## src/rtl/sv_param_fifo.sv

```systemverilog
// sv_param_fifo: single-clock FWFT FIFO with valid/ready on both sides,
// occupancy count, registered almost-full/almost-empty and sticky error flags.
module sv_param_fifo #(
    parameter int WIDTH    = 32,
    parameter int DEPTH    = 16,
    parameter int AF_LEVEL = DEPTH - 2,
    parameter int AE_LEVEL = 2,
    parameter int CW       = $clog2(DEPTH + 1)
) (
    input  logic             clk,
    input  logic             rst_n,
    input  logic             clr,
    input  logic             s_valid,
    input  logic [WIDTH-1:0] s_data,
    output logic             s_ready,
    output logic             m_valid,
    output logic [WIDTH-1:0] m_data,
    input  logic             m_ready,
    output logic [CW-1:0]    count,
    output logic             almost_full,
    output logic             almost_empty,
    output logic             err_ovf,
    output logic             err_udf
);

    // Pointer width; DEPTH >= 2 keeps this at least one bit.
    localparam int PW = $clog2(DEPTH);

    // Reject parameter sets that would make the thresholds or storage meaningless.
    if (DEPTH < 2) begin : g_chk_depth
        $fatal(1, "sv_param_fifo: DEPTH must be >= 2");
    end
    if (WIDTH < 1) begin : g_chk_width
        $fatal(1, "sv_param_fifo: WIDTH must be >= 1");
    end
    if (!(AE_LEVEL < AF_LEVEL && AF_LEVEL <= DEPTH)) begin : g_chk_levels
        $fatal(1, "sv_param_fifo: need AE_LEVEL < AF_LEVEL <= DEPTH");
    end

    logic [WIDTH-1:0] mem [DEPTH];
    logic [PW-1:0]    wr_ptr, rd_ptr;
    logic [PW-1:0]    wr_ptr_nxt, rd_ptr_nxt;
    logic [CW-1:0]    count_nxt;
    logic             full, empty;
    logic             push, pop;

    // Full/empty come from the registered count only, so the handshake
    // outputs never depend combinationally on s_valid or m_ready.
    assign full    = (count == CW'(DEPTH));
    assign empty   = (count == '0);
    assign s_ready = ~full;
    assign m_valid = ~empty;
    assign push    = s_valid & ~full;
    assign pop     = m_ready & ~empty;

    // First-word-fall-through: the head entry is always on m_data.
    assign m_data = mem[rd_ptr];

    // Next pointer/count values; pointers wrap explicitly since DEPTH need
    // not be a power of two.
    always_comb begin
        wr_ptr_nxt = wr_ptr;
        rd_ptr_nxt = rd_ptr;
        count_nxt  = count;
        if (clr) begin
            wr_ptr_nxt = '0;
            rd_ptr_nxt = '0;
            count_nxt  = '0;
        end else begin
            if (push)
                wr_ptr_nxt = (wr_ptr == PW'(DEPTH - 1)) ? '0 : wr_ptr + 1'b1;
            if (pop)
                rd_ptr_nxt = (rd_ptr == PW'(DEPTH - 1)) ? '0 : rd_ptr + 1'b1;
            case ({push, pop})
                2'b10:   count_nxt = count + 1'b1;
                2'b01:   count_nxt = count - 1'b1;
                default: count_nxt = count;
            endcase
        end
    end

    // Storage write; contents are deliberately not reset.
    always_ff @(posedge clk) begin
        if (push && !clr)
            mem[wr_ptr] <= s_data;
    end

    // Pointer, count and threshold registers; thresholds track the new count.
    always_ff @(posedge clk or negedge rst_n) begin
        if (!rst_n) begin
            wr_ptr       <= '0;
            rd_ptr       <= '0;
            count        <= '0;
            almost_full  <= 1'b0;
            almost_empty <= 1'b1;
        end else begin
            wr_ptr       <= wr_ptr_nxt;
            rd_ptr       <= rd_ptr_nxt;
            count        <= count_nxt;
            almost_full  <= (count_nxt >= CW'(AF_LEVEL));
            almost_empty <= (count_nxt <= CW'(AE_LEVEL));
        end
    end

    // Sticky error flags for dropped requests; only clr or reset clear them.
    always_ff @(posedge clk or negedge rst_n) begin
        if (!rst_n) begin
            err_ovf <= 1'b0;
            err_udf <= 1'b0;
        end else if (clr) begin
            err_ovf <= 1'b0;
            err_udf <= 1'b0;
        end else begin
            if (s_valid && full)
                err_ovf <= 1'b1;
            if (m_ready && empty)
                err_udf <= 1'b1;
        end
    end

endmodule

```

## config.mk

```make
export PLATFORM = ihp-sg13g2
export DESIGN_NAME = sv_param_fifo
export DESIGN_NICKNAME = d
export VERILOG_FILES = /design/src/rtl/sv_param_fifo.sv
export SDC_FILE = /design/constraint.sdc
export NUM_CORES = 1
export LEC_CHECK = 0
export ABC_AREA = 1
export ABC_CLOCK_PERIOD_IN_PS = 2200
export BUFFER_PORTS_ARGS = -buffer_cell sg13g2_buf_2
export CORE_MARGIN = 35
export CORE_UTILIZATION = 55
export CTS_BUF_LIST = sg13g2_buf_16
export CTS_CLUSTER_SIZE = 8
export DETAILED_ROUTE_END_ITERATION = 12
export PLACE_DENSITY = 0.71
export RECOVER_POWER = 50
export SLEW_MARGIN = 20
export SYNTH_ARGS = -nofsm -noshare
export SYNTH_HDL_FRONTEND = slang
export SYNTH_SLANG_ARGS = --single-unit
```

## constraint.sdc

```tcl
create_clock -name clk -period 2.2 [get_ports clk]
set_input_delay 0.33 -clock clk [delete_from_list [all_inputs] [get_ports clk]]
set_output_delay 0.33 -clock clk [all_outputs]
set_load 0.005 [all_outputs]
```

**Yosys cells after proc, flatten, opt, wreduce, memory -nomap -nowiden**

Memory sizes are Yosys's and may differ from the RTL's.
Index checks and enable logic that the tools add are counted.

- Register bits: 17
- Latch bits: 0
- Memory bits (writable): 512
- Bits in read-only memories: 0
- Input bits: 37
- Output and inout port bits: 43
- Logic and storage cells: 46
- Memories: 1

- Add/subtract/negate cells: 4
- $mul: 0
- Divide/modulo/power cells: 0
- Order comparisons: 2
- Equal/unequal tests: 5
- Shifts and indexed selects: 0
- Mux-type cells: 14
- Bitwise operators: 4
- Reduce and logical (&&, ||, !) cells: 9

Memories:

| name | words | width | rd ports | clocked after memory_dff | wr ports | RTL line | source |
|---|---|---|---|---|---|---|---|
| mem | 16 | 32 | 1 | 0 | 1 | 40 | `logic [WIDTH-1:0] mem [DEPTH];` |

Operators by type and width:

| kind | number |
|---|---|
| $mux W4 | 6 |
| $pmux W5 S2 | 1 |
| $add A4 B1 Y4 const B | 2 |
| $eq A4 B4 Y1 const B | 2 |
| $reduce_bool A2 Y1 | 4 |
| $mux W1 | 6 |
| $add A5 B1 Y5 const B | 1 |
| $eq A5 B5 Y1 const B | 1 |
| $ge A5 B4 Y1 const B | 1 |
| $le A5 B2 Y1 const B | 1 |
| $logic_not A5 Y1 | 1 |
| $mux W5 | 1 |
| $sub A5 B1 Y5 const B | 1 |
| $logic_and A1 B1 Y1 | 3 |
| $and A1 B1 Y1 | 2 |
| $eq A2 B1 Y1 const B | 1 |
| $eq A2 B2 Y1 const B | 1 |
| $not A1 Y1 | 2 |
| $logic_not A1 Y1 | 1 |

**Logic depth before layout (Yosys ltp)**

Gate-level depths: netlist of run 1.

- Depth after elaboration: 7
- Depth in mapped cells: 14
- Gate-level depth less buffers: 13

**Worst setup path after synthesis of run 1**

Ideal clock, no wire load.

- Kind: reg-to-reg
- From: reg count[0]
- To: mem mem[14][14]
- Setup time: 0.120 ns
- Arrival: 1.254 ns
- Data required time: 2.080 ns
- Slack: 0.826 ns
- Cell stages (with the launch flop): 15
- Buffers on the path: 4
- Clock period less this slack: 1.374 ns
- Cells stage by stage: dfrbpq_1 -> buf_16 -> nor2_2 -> nand3_1 -> buf_4 -> nand2_2 -> nor2_2 -> inv_4 -> nor3_2 -> inv_4 -> nor2_2 -> buf_8 -> buf_16 -> nor2_1 -> a21oi_2

- Cells in the longest elaborated chain, start to end: 6

RTL lines:

| element | RTL line | source |
|---|---|---|
| start: declaration | 19 | `output logic [CW-1:0] count,` |
| start signal: assignment | 99 | `count <= count_nxt;` |
| $eq A5 B5 Y1 | 49 | `assign full = (count == CW'(DEPTH));` |
| $not A1 Y1 | - |  |
| named net s_ready | 15 | `output logic s_ready,` |
| $and A1 B1 Y1 | 53 | `assign push = s_valid & ~full;` |
| $logic_and A1 B1 Y1 | 84 | `if (push && !clr)` |
| $mux W1 | 84 |  |
| $mux W1 (not written as such) | 85 | `mem[wr_ptr] <= s_data;` |
| end: declaration | 40 |  |

The timed path passes the listed nets, and every way through them passes these cells.

**Worst setup path after layout of run 1**

- From: reg rd_ptr[0]
- To: out m_data[27]

- Cells in the longest elaborated chain, start to end: 1

RTL lines:

| element | RTL line | source |
|---|---|---|
| start: declaration | 41 | `logic [PW-1:0] wr_ptr, rd_ptr;` |
| start signal: assignment | 98 | `rd_ptr <= rd_ptr_nxt;` |
| $mem_v2 Z16 W32 | - |  |
| end: declaration | 17 | `output logic [WIDTH-1:0] m_data,` |

Every way passes these cells.

==> impl_metrics.env, run 1 <==
export IMPL_status="finished with violations"
export IMPL_violations="fanout limit"
export IMPL_max_cap_viol_count=0
export IMPL_max_slew_margin=0.813
export IMPL_gp_congestion=0.495
export IMPL_grt_pass1_wl_mm=153
export IMPL_hold_viol_final=0
export IMPL_antenna_found_initial=0
export IMPL_antenna_cells=0
export IMPL_vias=21400
export IMPL_tns_ns=0
export IMPL_drtIter0Drc=1294
export IMPL_core_um2=81900
export IMPL_wl_metal3_mm=44.8
export IMPL_fmax_ghz=0.493
export IMPL_tightest_slew_ns=0.468
export IMPL_track_usage=0.100
export IMPL_p_clk_frac=0.354
export IMPL_viasPerCell=6.00
export IMPL_ant_nets=0
export IMPL_internal_power_w=0.0216
export IMPL_avgSynthCellArea_um2=16.9
export IMPL_required_ns=1.87
export IMPL_dr_pass1_iters=5
export IMPL_path_class="flop to output pin"
export IMPL_pwr_share_comb=0.111
export IMPL_grt_pass1_vias=21400
export IMPL_die_y_um=359
export IMPL_fin_cells=3558
export IMPL_fillers=3991
export IMPL_die_width_um=359
export IMPL_numCtsBuffers=84
export IMPL_layout_nets=3582
export IMPL_cts_sinks=529
export IMPL_port_buffers=79
export IMPL_placed_area_um2=50300
export IMPL_start_kind="flop"
export IMPL_holdCritStartpoint="s_data[7]"
export IMPL_wl_per_cell_um=28.1
export IMPL_cp_max_fo=8
export IMPL_pwr_share_seq=0.535
export IMPL_ys_ff_latch=529
export IMPL_p_sw_w=0.00512
export IMPL_grt_max_degree=17
export IMPL_cts_setup_buffers=0
export IMPL_wirelength_metal2_mm=50.9
export IMPL_drc=0
export IMPL_slew_viol_final=0
export IMPL_crit_arrival_ns=1.70
export IMPL_yosysWarnings=1
export IMPL_clockRootBuffer="buf_16"
export IMPL_clockBufferDepth=3
export IMPL_dp_final_hpwl_mm=75.2
export IMPL_taps=0
export IMPL_place_ws_ns=0.191
export IMPL_p_leak_nw=2020
export IMPL_drive_gt1_frac=0.0880
export IMPL_dr_wl_metal4_mm=4.28
export IMPL_drv_fanout=1
export IMPL_final_common_cell="nand2_1"
export IMPL_irDropWorstVdd_mv=26.6
export IMPL_p_per_area_nw_per_um2=488
export IMPL_cts_tree="built"
export IMPL_yosysSeqAreaShare=0.563
export IMPL_crit_start="rd_ptr[0]$_DFFE_PN0P_"
export IMPL_swShare=0.191
export IMPL_fin_area_um2=54800
export IMPL_clk_latency_ns=0.33
export IMPL_initial_utilization=0.562
export IMPL_synth_cells=2721
export IMPL_syn_area_um2=46000
export IMPL_min_path_type="primary input to flop"
export IMPL_rsz0062_at_grt="yes"
export IMPL_fin_crit_ns=2.03
export IMPL_fin_skew_ns=0.00516
export IMPL_yosysUniqueCellTypes=32
export IMPL_setup_slack_ns=0.171
export IMPL_dieArea_um2=129000
export IMPL_r2r_start="count[0]$_DFF_PN0_"
export IMPL_period_share=0.922
export IMPL_io_pins=80
export IMPL_grt_ovfl_total=0
export IMPL_cp_end_kind="output pin"
export IMPL_num_rows=75
export IMPL_syn_to_final_growth_pct=18.9
export IMPL_ctsHoldBuffers=0
export IMPL_final_cell_mix="nand2_1, o21ai_1, dfrbpq_1, tiehi, buf_1"
export IMPL_h_tree_depth=4
export IMPL_dp_cells=3459
export IMPL_clk_pin_slew_ns=0.02
export IMPL_wl_mm=100
export IMPL_setup_violations=0
## final timing paths
check | end | depth (start not counted) | slack, ns
max | m_data[27] | 9 | 0.17
min | mem[14][7]$_DFFE_PP_ | 3 | 0.17
max reg2reg | mem[15][0]$_DFFE_PP_ | 10 | 0.19
min reg2reg | err_ovf$_DFFE_PN0P_ | 2 | 0.28
max in group asynchronous | rd_ptr[2]$_DFFE_PN0P_ | 2 | 1.51
min in group asynchronous | err_ovf$_DFFE_PN0P_ | 1 | 0.29
## cell type report
type	count	area (um2)	share of cell area
multi-input cells	1881	16500	0.301
flip-flops and latches	529	25900	0.473
tie cells	512	3720	0.0679
clock buffers	98	4450	0.0812
clock inverters	1	5.44	0.0000994
repair buffers	471	3850	0.0703
inverters	66	374	0.00682
## Yosys cell counts
| master | n | area (um2) |
|---|---|---|
| nand2_1 | 590 | 4280 |
| o21ai_1 | 547 | 4960 |
| dfrbpq_1 | 529 | 25900 |
| nand3_1 | 215 | 1950 |
| nand2b_1 | 183 | 1660 |
| buf_1 | 106 | 769 |
| a21oi_1 | 101 | 916 |
| nor2_1 | 77 | 559 |
| buf_4 | 61 | 885 |
| inv_1 | 61 | 332 |
| buf_2 | 47 | 426 |
| a22oi_1 | 38 | 412 |
| a221oi_1 | 34 | 494 |
| a21oi_2 | 28 | 406 |
| buf_16 | 23 | 1040 |
| nor2_2 | 14 | 152 |
| nand2_2 | 11 | 120 |
| mux2_1 | 9 | 163 |
| nor3_1 | 8 | 72.6 |
| buf_8 | 7 | 165 |
| nor2b_1 | 7 | 63.5 |
| a21o_1 | 5 | 63.5 |
| nor2b_2 | 4 | 50.8 |
| inv_2 | 3 | 21.8 |
| xnor2_1 | 3 | 43.5 |
| inv_4 | 2 | 21.8 |
| nand4_1 | 2 | 21.8 |
| nor3_2 | 2 | 32.7 |
| and2_1 | 1 | 9.07 |
| and3_1 | 1 | 12.7 |
| nand3b_1 | 1 | 12.7 |
| tiehi | 1 | 7.26 |
## kinds of logic after synthesis
logic type / synth area share
DFF: 0.563
other: 0.000158
muxes: 0.00355
and+or+nand+nor: 0.195
xor gates and xnor gates: 0.000946
buffers and inverters: 0.0796
AOI/OAI and AO/OA: 0.158
## worst max-delay path, cell delays in order (launching register included)
cell	delay (ns)
dfrbpq_1	0.24
nand2_2	0.11
inv_2	0.13
buf_1	0.19
buf_1	0.21
a21oi_1	0.10
nand3_1	0.06
nand3_1	0.08
nand2_1	0.14
buf_2	0.12
## registers in the layout, summed over array words and instances (netlist names)
register and count:
err_ovf 1, almost_empty 1, rd_ptr 4, mem 512
count 5, wr_ptr 4, almost_full 1, err_udf 1
## power groups by stage
stage	logic, W	registers, W	clock network (W)
floorplan	0.00192	0.0143	0
global placement	0.00283	0.0144	0
detailed placement	0.00289	0.0144	0
CTS	0.00294	0.0143	0.00949
global route	0.00334	0.0144	0.00985
finish	0.00296	0.0143	0.00947
## stage by stage
step | power, W | utilization | hold WS (ns)
floorplan | 0.0162 | - | 0.264
global placement | 0.0172 | 0.614 | 0.273
detailed placement | 0.0173 | 0.614 | 0.278
CTS | 0.0267 | 0.669 | 0.132
global route | 0.0275 | 0.669 | 0.113
finish | 0.0267 | 0.669 | 0.174
## layer usage
| metal | global-route usage | vias up | share of wire |
|---|---|---|---|
| Metal3 | 0.164 | 644 | 0.45 |
| Metal1 | - | 10700 | - |
| Metal5 | 0 | - | 0.00076 |
| Metal4 | 0.00196 | 12 | 0.043 |
| Metal2 | 0.242 | 9985 | 0.51 |
## repair_timing
action / 4_1_cts / 5_1_grt
endpoints found under the hold margin: 0 / 0
pin swaps: 0 / 1
resized for setup: 17 / 40
endpoints found under the setup margin: 26 / 31
Note: power is estimated with default switching activity, not from simulation.
==> run 2: changes to the inputs <==
--- a/config.mk
+++ b/config.mk
@@ -8,12 +8,13 @@
 export ABC_AREA = 1
 export ABC_CLOCK_PERIOD_IN_PS = 2200
 export BUFFER_PORTS_ARGS = -buffer_cell sg13g2_buf_2
+export CAP_MARGIN = 40
 export CORE_MARGIN = 35
-export CORE_UTILIZATION = 55
+export CORE_UTILIZATION = 56
 export CTS_BUF_LIST = sg13g2_buf_16
 export CTS_CLUSTER_SIZE = 8
 export DETAILED_ROUTE_END_ITERATION = 12
-export PLACE_DENSITY = 0.71
+export PLACE_DENSITY = 0.72
 export RECOVER_POWER = 50
 export SLEW_MARGIN = 20
 export SYNTH_ARGS = -nofsm -noshare
==> impl_metrics.env, run 2 (synthesis results as in run 1) <==
export IMPL_status="finished with violations"
export IMPL_violations="fanout limit"
export IMPL_slowest_delay_ns=0.20
export IMPL_pwr_share_seq=0.535
export IMPL_fin_crit_ns=2.06
export IMPL_fmax_ghz=0.486
export IMPL_dr_pass1_iters=5
export IMPL_r2r_cells=12
export IMPL_tns_ns=0
export IMPL_clk_latency_ns=0.32
export IMPL_ctsHoldBuffers=0
export IMPL_max_slew_margin=0.831
export IMPL_clk_pin_slew_ns=0.03
export IMPL_wl_per_cell_um=28.0
export IMPL_antenna_found_initial=0
export IMPL_layout_nets=3586
export IMPL_ant_nets=0
export IMPL_rsz0062_at_grt="yes"
export IMPL_fin_skew_ns=0.00437
export IMPL_p_per_area_nw_per_um2=489
export IMPL_slowest_stage="dfrbpq_1"
export IMPL_gp_congestion=0.488
export IMPL_max_cap_viol_count=0
export IMPL_path_class="flop to output pin"
export IMPL_largest_register="mem"
export IMPL_dieArea_um2=127000
export IMPL_swShare=0.191
export IMPL_core_um2=81200
export IMPL_min_path_cells=3
export IMPL_p_leak_nw=1980
export IMPL_cts_tree="built"
export IMPL_largest_register_ffs=512
export IMPL_vias=21400
export IMPL_cts_sinks=529
export IMPL_antenna_cells=0
export IMPL_cpMostUsedCell="buf_2"
export IMPL_crit_arrival_ns=1.73
export IMPL_clockRootBuffer="buf_16"
export IMPL_fin_cells=3562
export IMPL_wl_mm=99.8
export IMPL_min_path_type="primary input to flop"
export IMPL_required_ns=1.87
export IMPL_setup_slack_ns=0.144
export IMPL_taps=0
export IMPL_slew_viol_final=0
export IMPL_viasPerCell=6.01
export IMPL_h_tree_depth=4
export IMPL_p_clk_frac=0.354
export IMPL_numCtsBuffers=84
export IMPL_port_buffers=79
export IMPL_setup_violations=0
export IMPL_p_sw_w=0.00512
export IMPL_grt_max_degree=17
export IMPL_cp_end_kind="output pin"
export IMPL_crit_chain="inv_1 -> buf_1 -> buf_1 -> buf_2 -> buf_2 -> o21ai_1 -> o21ai_1 -> nand3_1 -> nand2_1 -> buf_2"
export IMPL_drc=0
export IMPL_irDropWorstVdd_mv=18.6
export IMPL_drv_fanout=1
export IMPL_die_y_um=357
export IMPL_hold_slack_ns=0.175
export IMPL_drtIter0Drc=1359
export IMPL_syn_to_final_growth_pct=19.0
export IMPL_grt_pass1_wl_mm=151
export IMPL_clockBufferDepth=3
export IMPL_dp_final_hpwl_mm=75.6
export IMPL_final_common_cell="nand2_1"
export IMPL_start_kind="flop"
export IMPL_cp_max_fo=8
export IMPL_die_width_um=357
export IMPL_place_ws_ns=0.235
export IMPL_dp_cells=3461
export IMPL_period_share=0.934
export IMPL_pwr_share_comb=0.111
export IMPL_grt_pass1_vias=21100
export IMPL_grt_ovfl_total=0
export IMPL_drive_gt1_frac=0.0851
export IMPL_internal_power_w=0.0216
export IMPL_io_pins=80
export IMPL_tightest_slew_ns=0.425
export IMPL_reg_top3="mem: 512 flops, count: 5 flops"
export IMPL_initial_utilization=0.567
export IMPL_num_rows=75
export IMPL_final_cell_mix="nand2_1, o21ai_1, dfrbpq_1, tiehi, buf_1"
export IMPL_track_usage=0.0995
export IMPL_hold_viol_final=0
export IMPL_fillers=3964
==> run 2: repair_timing <==
action / 4_1_cts / 5_1_grt
setup buffers: 0 / 2
gates resized for setup: 19 / 26
endpoints found under the setup margin: 27 / 26
pin swaps: 0 / 1
==> run 2: through the flow <==
step / cell area, um2 / utilization / power [W]
2_1_floorplan: 49800 / - / 0.0162
3_3_place_gp: 50400 / 0.620 / 0.0172
3_5_place_dp: 50400 / 0.620 / 0.0173
4_1_cts: 54900 / 0.676 / 0.0268
5_1_grt: 54800 / 0.674 / 0.0275
6_report: 54800 / 0.674 / 0.0268
==> run 2: critical path, delay by kind of cell, from the launching register on <==
kind	cells	cell delay, ns
compound gates	2	0.16
flops	1	0.20
simple gates	2	0.16
buf+inv	6	0.87
==> run 2: routing by layer <==
layer   global-route usage  up-vias  routed length, um
Metal1                   -    10700                  -
Metal5                   0        -                 87
Metal2               0.247     9935              51800
Metal3               0.157      704              43200
Metal4             0.00269       14               4760
==> run 2: power groups by stage <==
stage,Combinational [W],Clock [W],Sequential (W)
floorplan,0.00192,0,0.0143
global placement,0.00286,0,0.0144
detailed placement,0.00291,0,0.0144
CTS,0.00296,0.00951,0.0143
global route,0.00332,0.00984,0.0144
finish,0.00297,0.00948,0.0143
==> run 2: cell type report <==
cell class | count | area, um2 | area share
flip-flops and latches | 529 | 25900 | 0.473
multi-input cells | 1881 | 16400 | 0.300
clock buffers | 98 | 4450 | 0.0811
repair buffers | 475 | 3910 | 0.0713
tie cells | 512 | 3720 | 0.0678
inverters | 66 | 379 | 0.00692
clock inverters | 1 | 5.44 | 0.0000993
==> run 2: path summary, 6_finish.rpt <==
kind / startpoint / endpoint / slack [ns]
worst max register to register: count[0]$_DFF_PN0_ / mem[14][25]$_DFFE_PP_ / 0.15
min in group asynchronous: rst_n / err_ovf$_DFFE_PN0P_ / 0.20
worst max-delay path: rd_ptr[1]$_DFFE_PN0P_ / m_data[11] / 0.14
max in group asynchronous: rst_n / wr_ptr[1]$_DFFE_PN0P_ / 1.67
worst min register to register: err_ovf$_DFFE_PN0P_ / err_ovf$_DFFE_PN0P_ / 0.28
worst min-delay path: s_data[7] / mem[14][7]$_DFFE_PP_ / 0.17
==> run 3: changes to the inputs <==
--- a/config.mk
+++ b/config.mk
@@ -10,11 +10,11 @@
 export BUFFER_PORTS_ARGS = -buffer_cell sg13g2_buf_2
 export CAP_MARGIN = 40
 export CORE_MARGIN = 35
-export CORE_UTILIZATION = 56
+export CORE_UTILIZATION = 54
 export CTS_BUF_LIST = sg13g2_buf_16
 export CTS_CLUSTER_SIZE = 8
 export DETAILED_ROUTE_END_ITERATION = 12
-export PLACE_DENSITY = 0.72
+export PLACE_DENSITY = 0.7
 export RECOVER_POWER = 50
 export SLEW_MARGIN = 20
 export SYNTH_ARGS = -nofsm -noshare
==> impl_metrics.env, run 3 (synthesis results as in run 1) <==
export IMPL_status="finished with violations"
export IMPL_violations="fanout limit"
export IMPL_fin_util=0.653
export IMPL_hold_slack_ns=0.178
export IMPL_port_buffers=79
export IMPL_cts_sinks=529
export IMPL_fin_cells=3559
export IMPL_largest_register="mem"
export IMPL_initial_utilization=0.549
export IMPL_hold_viol_final=0
export IMPL_max_slew_margin=0.818
export IMPL_tightest_slew_ns=0.456
export IMPL_vias=21200
export IMPL_clockBufferDepth=3
export IMPL_wl_mm=99.7
export IMPL_core_um2=83800
export IMPL_setup_violations=0
export IMPL_fmax_ghz=0.491
export IMPL_drtIter0Drc=1176
export IMPL_required_ns=2.39
export IMPL_slowest_stage="nor3_1"
export IMPL_viasPerCell=5.97
export IMPL_irDropWorstVdd_mv=8.98
export IMPL_wl_per_cell_um=28.0
export IMPL_crit_arrival_ns=2.23
export IMPL_layout_nets=3583
export IMPL_die_width_um=362
export IMPL_grt_max_degree=17
export IMPL_cpMostUsedCell="buf_1"
export IMPL_final_cell_mix="nand2_1, o21ai_1, dfrbpq_1, tiehi, buf_1"
export IMPL_cp_depth=10
export IMPL_dr_pass1_iters=5
export IMPL_grt_pass1_wl_mm=151
export IMPL_grt_pass1_vias=21200
export IMPL_slew_viol_final=0
export IMPL_min_path_type="primary input to flop"
export IMPL_fin_crit_ns=2.04
export IMPL_clockRootBuffer="buf_16"
export IMPL_drive_gt1_frac=0.0843
export IMPL_largest_register_ffs=512
export IMPL_path_class="flop to flop"
export IMPL_io_pins=80
export IMPL_clk_pin_slew_ns=0.02
export IMPL_die_y_um=362
export IMPL_gp_congestion=0.481
export IMPL_h_tree_depth=4
export IMPL_p_per_area_nw_per_um2=489
export IMPL_crit_family="simple AND/OR/NAND/NOR gates"
export IMPL_max_cap_viol_count=0
export IMPL_syn_to_final_growth_pct=18.9
export IMPL_ant_nets=0
export IMPL_antenna_cells=0
export IMPL_r2r_cells=10
export IMPL_final_common_cell="nand2_1"
export IMPL_dp_cells=3460
export IMPL_slowest_delay_ns=0.36
export IMPL_period_share=0.926
export IMPL_clk_latency_ns=0.33
export IMPL_drc=0
export IMPL_drv_fanout=1
export IMPL_start_kind="flop"
export IMPL_crit_chain="nor2_1 -> nand3_1 -> nand2_1 -> nor2_2 -> inv_4 -> nor3_1 -> nand2_2 -> buf_1 -> buf_1 -> o21ai_1"
export IMPL_tns_ns=0
export IMPL_num_rows=76
export IMPL_p_leak_nw=2130
export IMPL_cts_setup_buffers=0
export IMPL_numCtsBuffers=84
export IMPL_crit_buf_inv=3
export IMPL_cts_tree="built"
export IMPL_dieArea_um2=131000
export IMPL_dp_final_hpwl_mm=75.5
export IMPL_cp_max_fo=8
export IMPL_fin_area_um2=54800
export IMPL_ctsHoldBuffers=0
export IMPL_track_usage=0.0961
export IMPL_taps=0
export IMPL_grt_ovfl_total=0
export IMPL_cp_end_kind="flop"
export IMPL_placed_area_um2=50300
export IMPL_antenna_found_initial=0
export IMPL_min_path_cells=3
export IMPL_fin_skew_ns=0.00523
export IMPL_reg_top3="mem: 512 flops, count: 5 flops"
-- run 3: final timing paths --
check | start | to | slack (ns)
worst max-delay path | count[0]$_DFF_PN0_ | mem[10][22]$_DFFE_PP_ | 0.16
worst min-delay path | s_data[7] | mem[14][7]$_DFFE_PP_ | 0.18
worst max register to register | count[0]$_DFF_PN0_ | mem[10][22]$_DFFE_PP_ | 0.16
worst min register to register | mem[11][9]$_DFFE_PP_ | mem[11][9]$_DFFE_PP_ | 0.28
max in group asynchronous | rst_n | rd_ptr[3]$_DFFE_PN0P_ | 1.64
min in group asynchronous | rst_n | count[0]$_DFF_PN0_ | 0.21
-- run 3: worst reg2reg max path, stage by stage, from the launching register on --
cell and delay [ns]:
dfrbpq_1 0.24, nor2_1 0.08, nand3_1 0.07, nand2_1 0.22, nor2_2 0.16, inv_4 0.06, nor3_1 0.36, nand2_2 0.13
buf_1 0.23, buf_1 0.22, o21ai_1 0.13
-- run 3: stage by stage --
step	worst slack, ns	total power (W)
3_5_place_dp	0.277	0.0173
2_1_floorplan	0.826	0.0162
6_report	0.163	0.0268
5_1_grt	-0.00113	0.0275
4_1_cts	0.0124	0.0268
3_3_place_gp	0.312	0.0172
-- run 3: where the power goes --
group	total (W)	switching, W	internal, W
clock	0.00949	0.00303	0.00646
sequential	0.0143	0.000269	0.0140
combinational	0.00299	0.00185	0.00113
-- run 3: metal layers --
| metal | part of all wire | up-vias | routed length, um | global-route usage |
|---|---|---|---|---|
| Metal1 | - | 10700 | - | - |
| Metal2 | 0.51 | 9864 | 51100 | 0.233 |
| Metal3 | 0.44 | 649 | 44300 | 0.156 |
| Metal4 | 0.043 | 4 | 4300 | 0.00234 |
| Metal5 | 0.00019 | - | 19 | 0 |
-- run 3: layout make-up --
cell class              instances  area, um2
repair buffers                472       3870
clock inverters                 1       5.44
inverters                      66        386
multi-input cells            1881      16400
clock buffers                  98       4450
fillers                      4190      29100
flip-flops and latches        529      25900
tie cells                     512       3720
-- run 3: what timing repair did --
item | CTS | global route
pin swaps | 0 | 1
gates cloned | 0 | 0
endpoints found under the setup margin | 10 | 27
gates resized for setup | 15 | 26
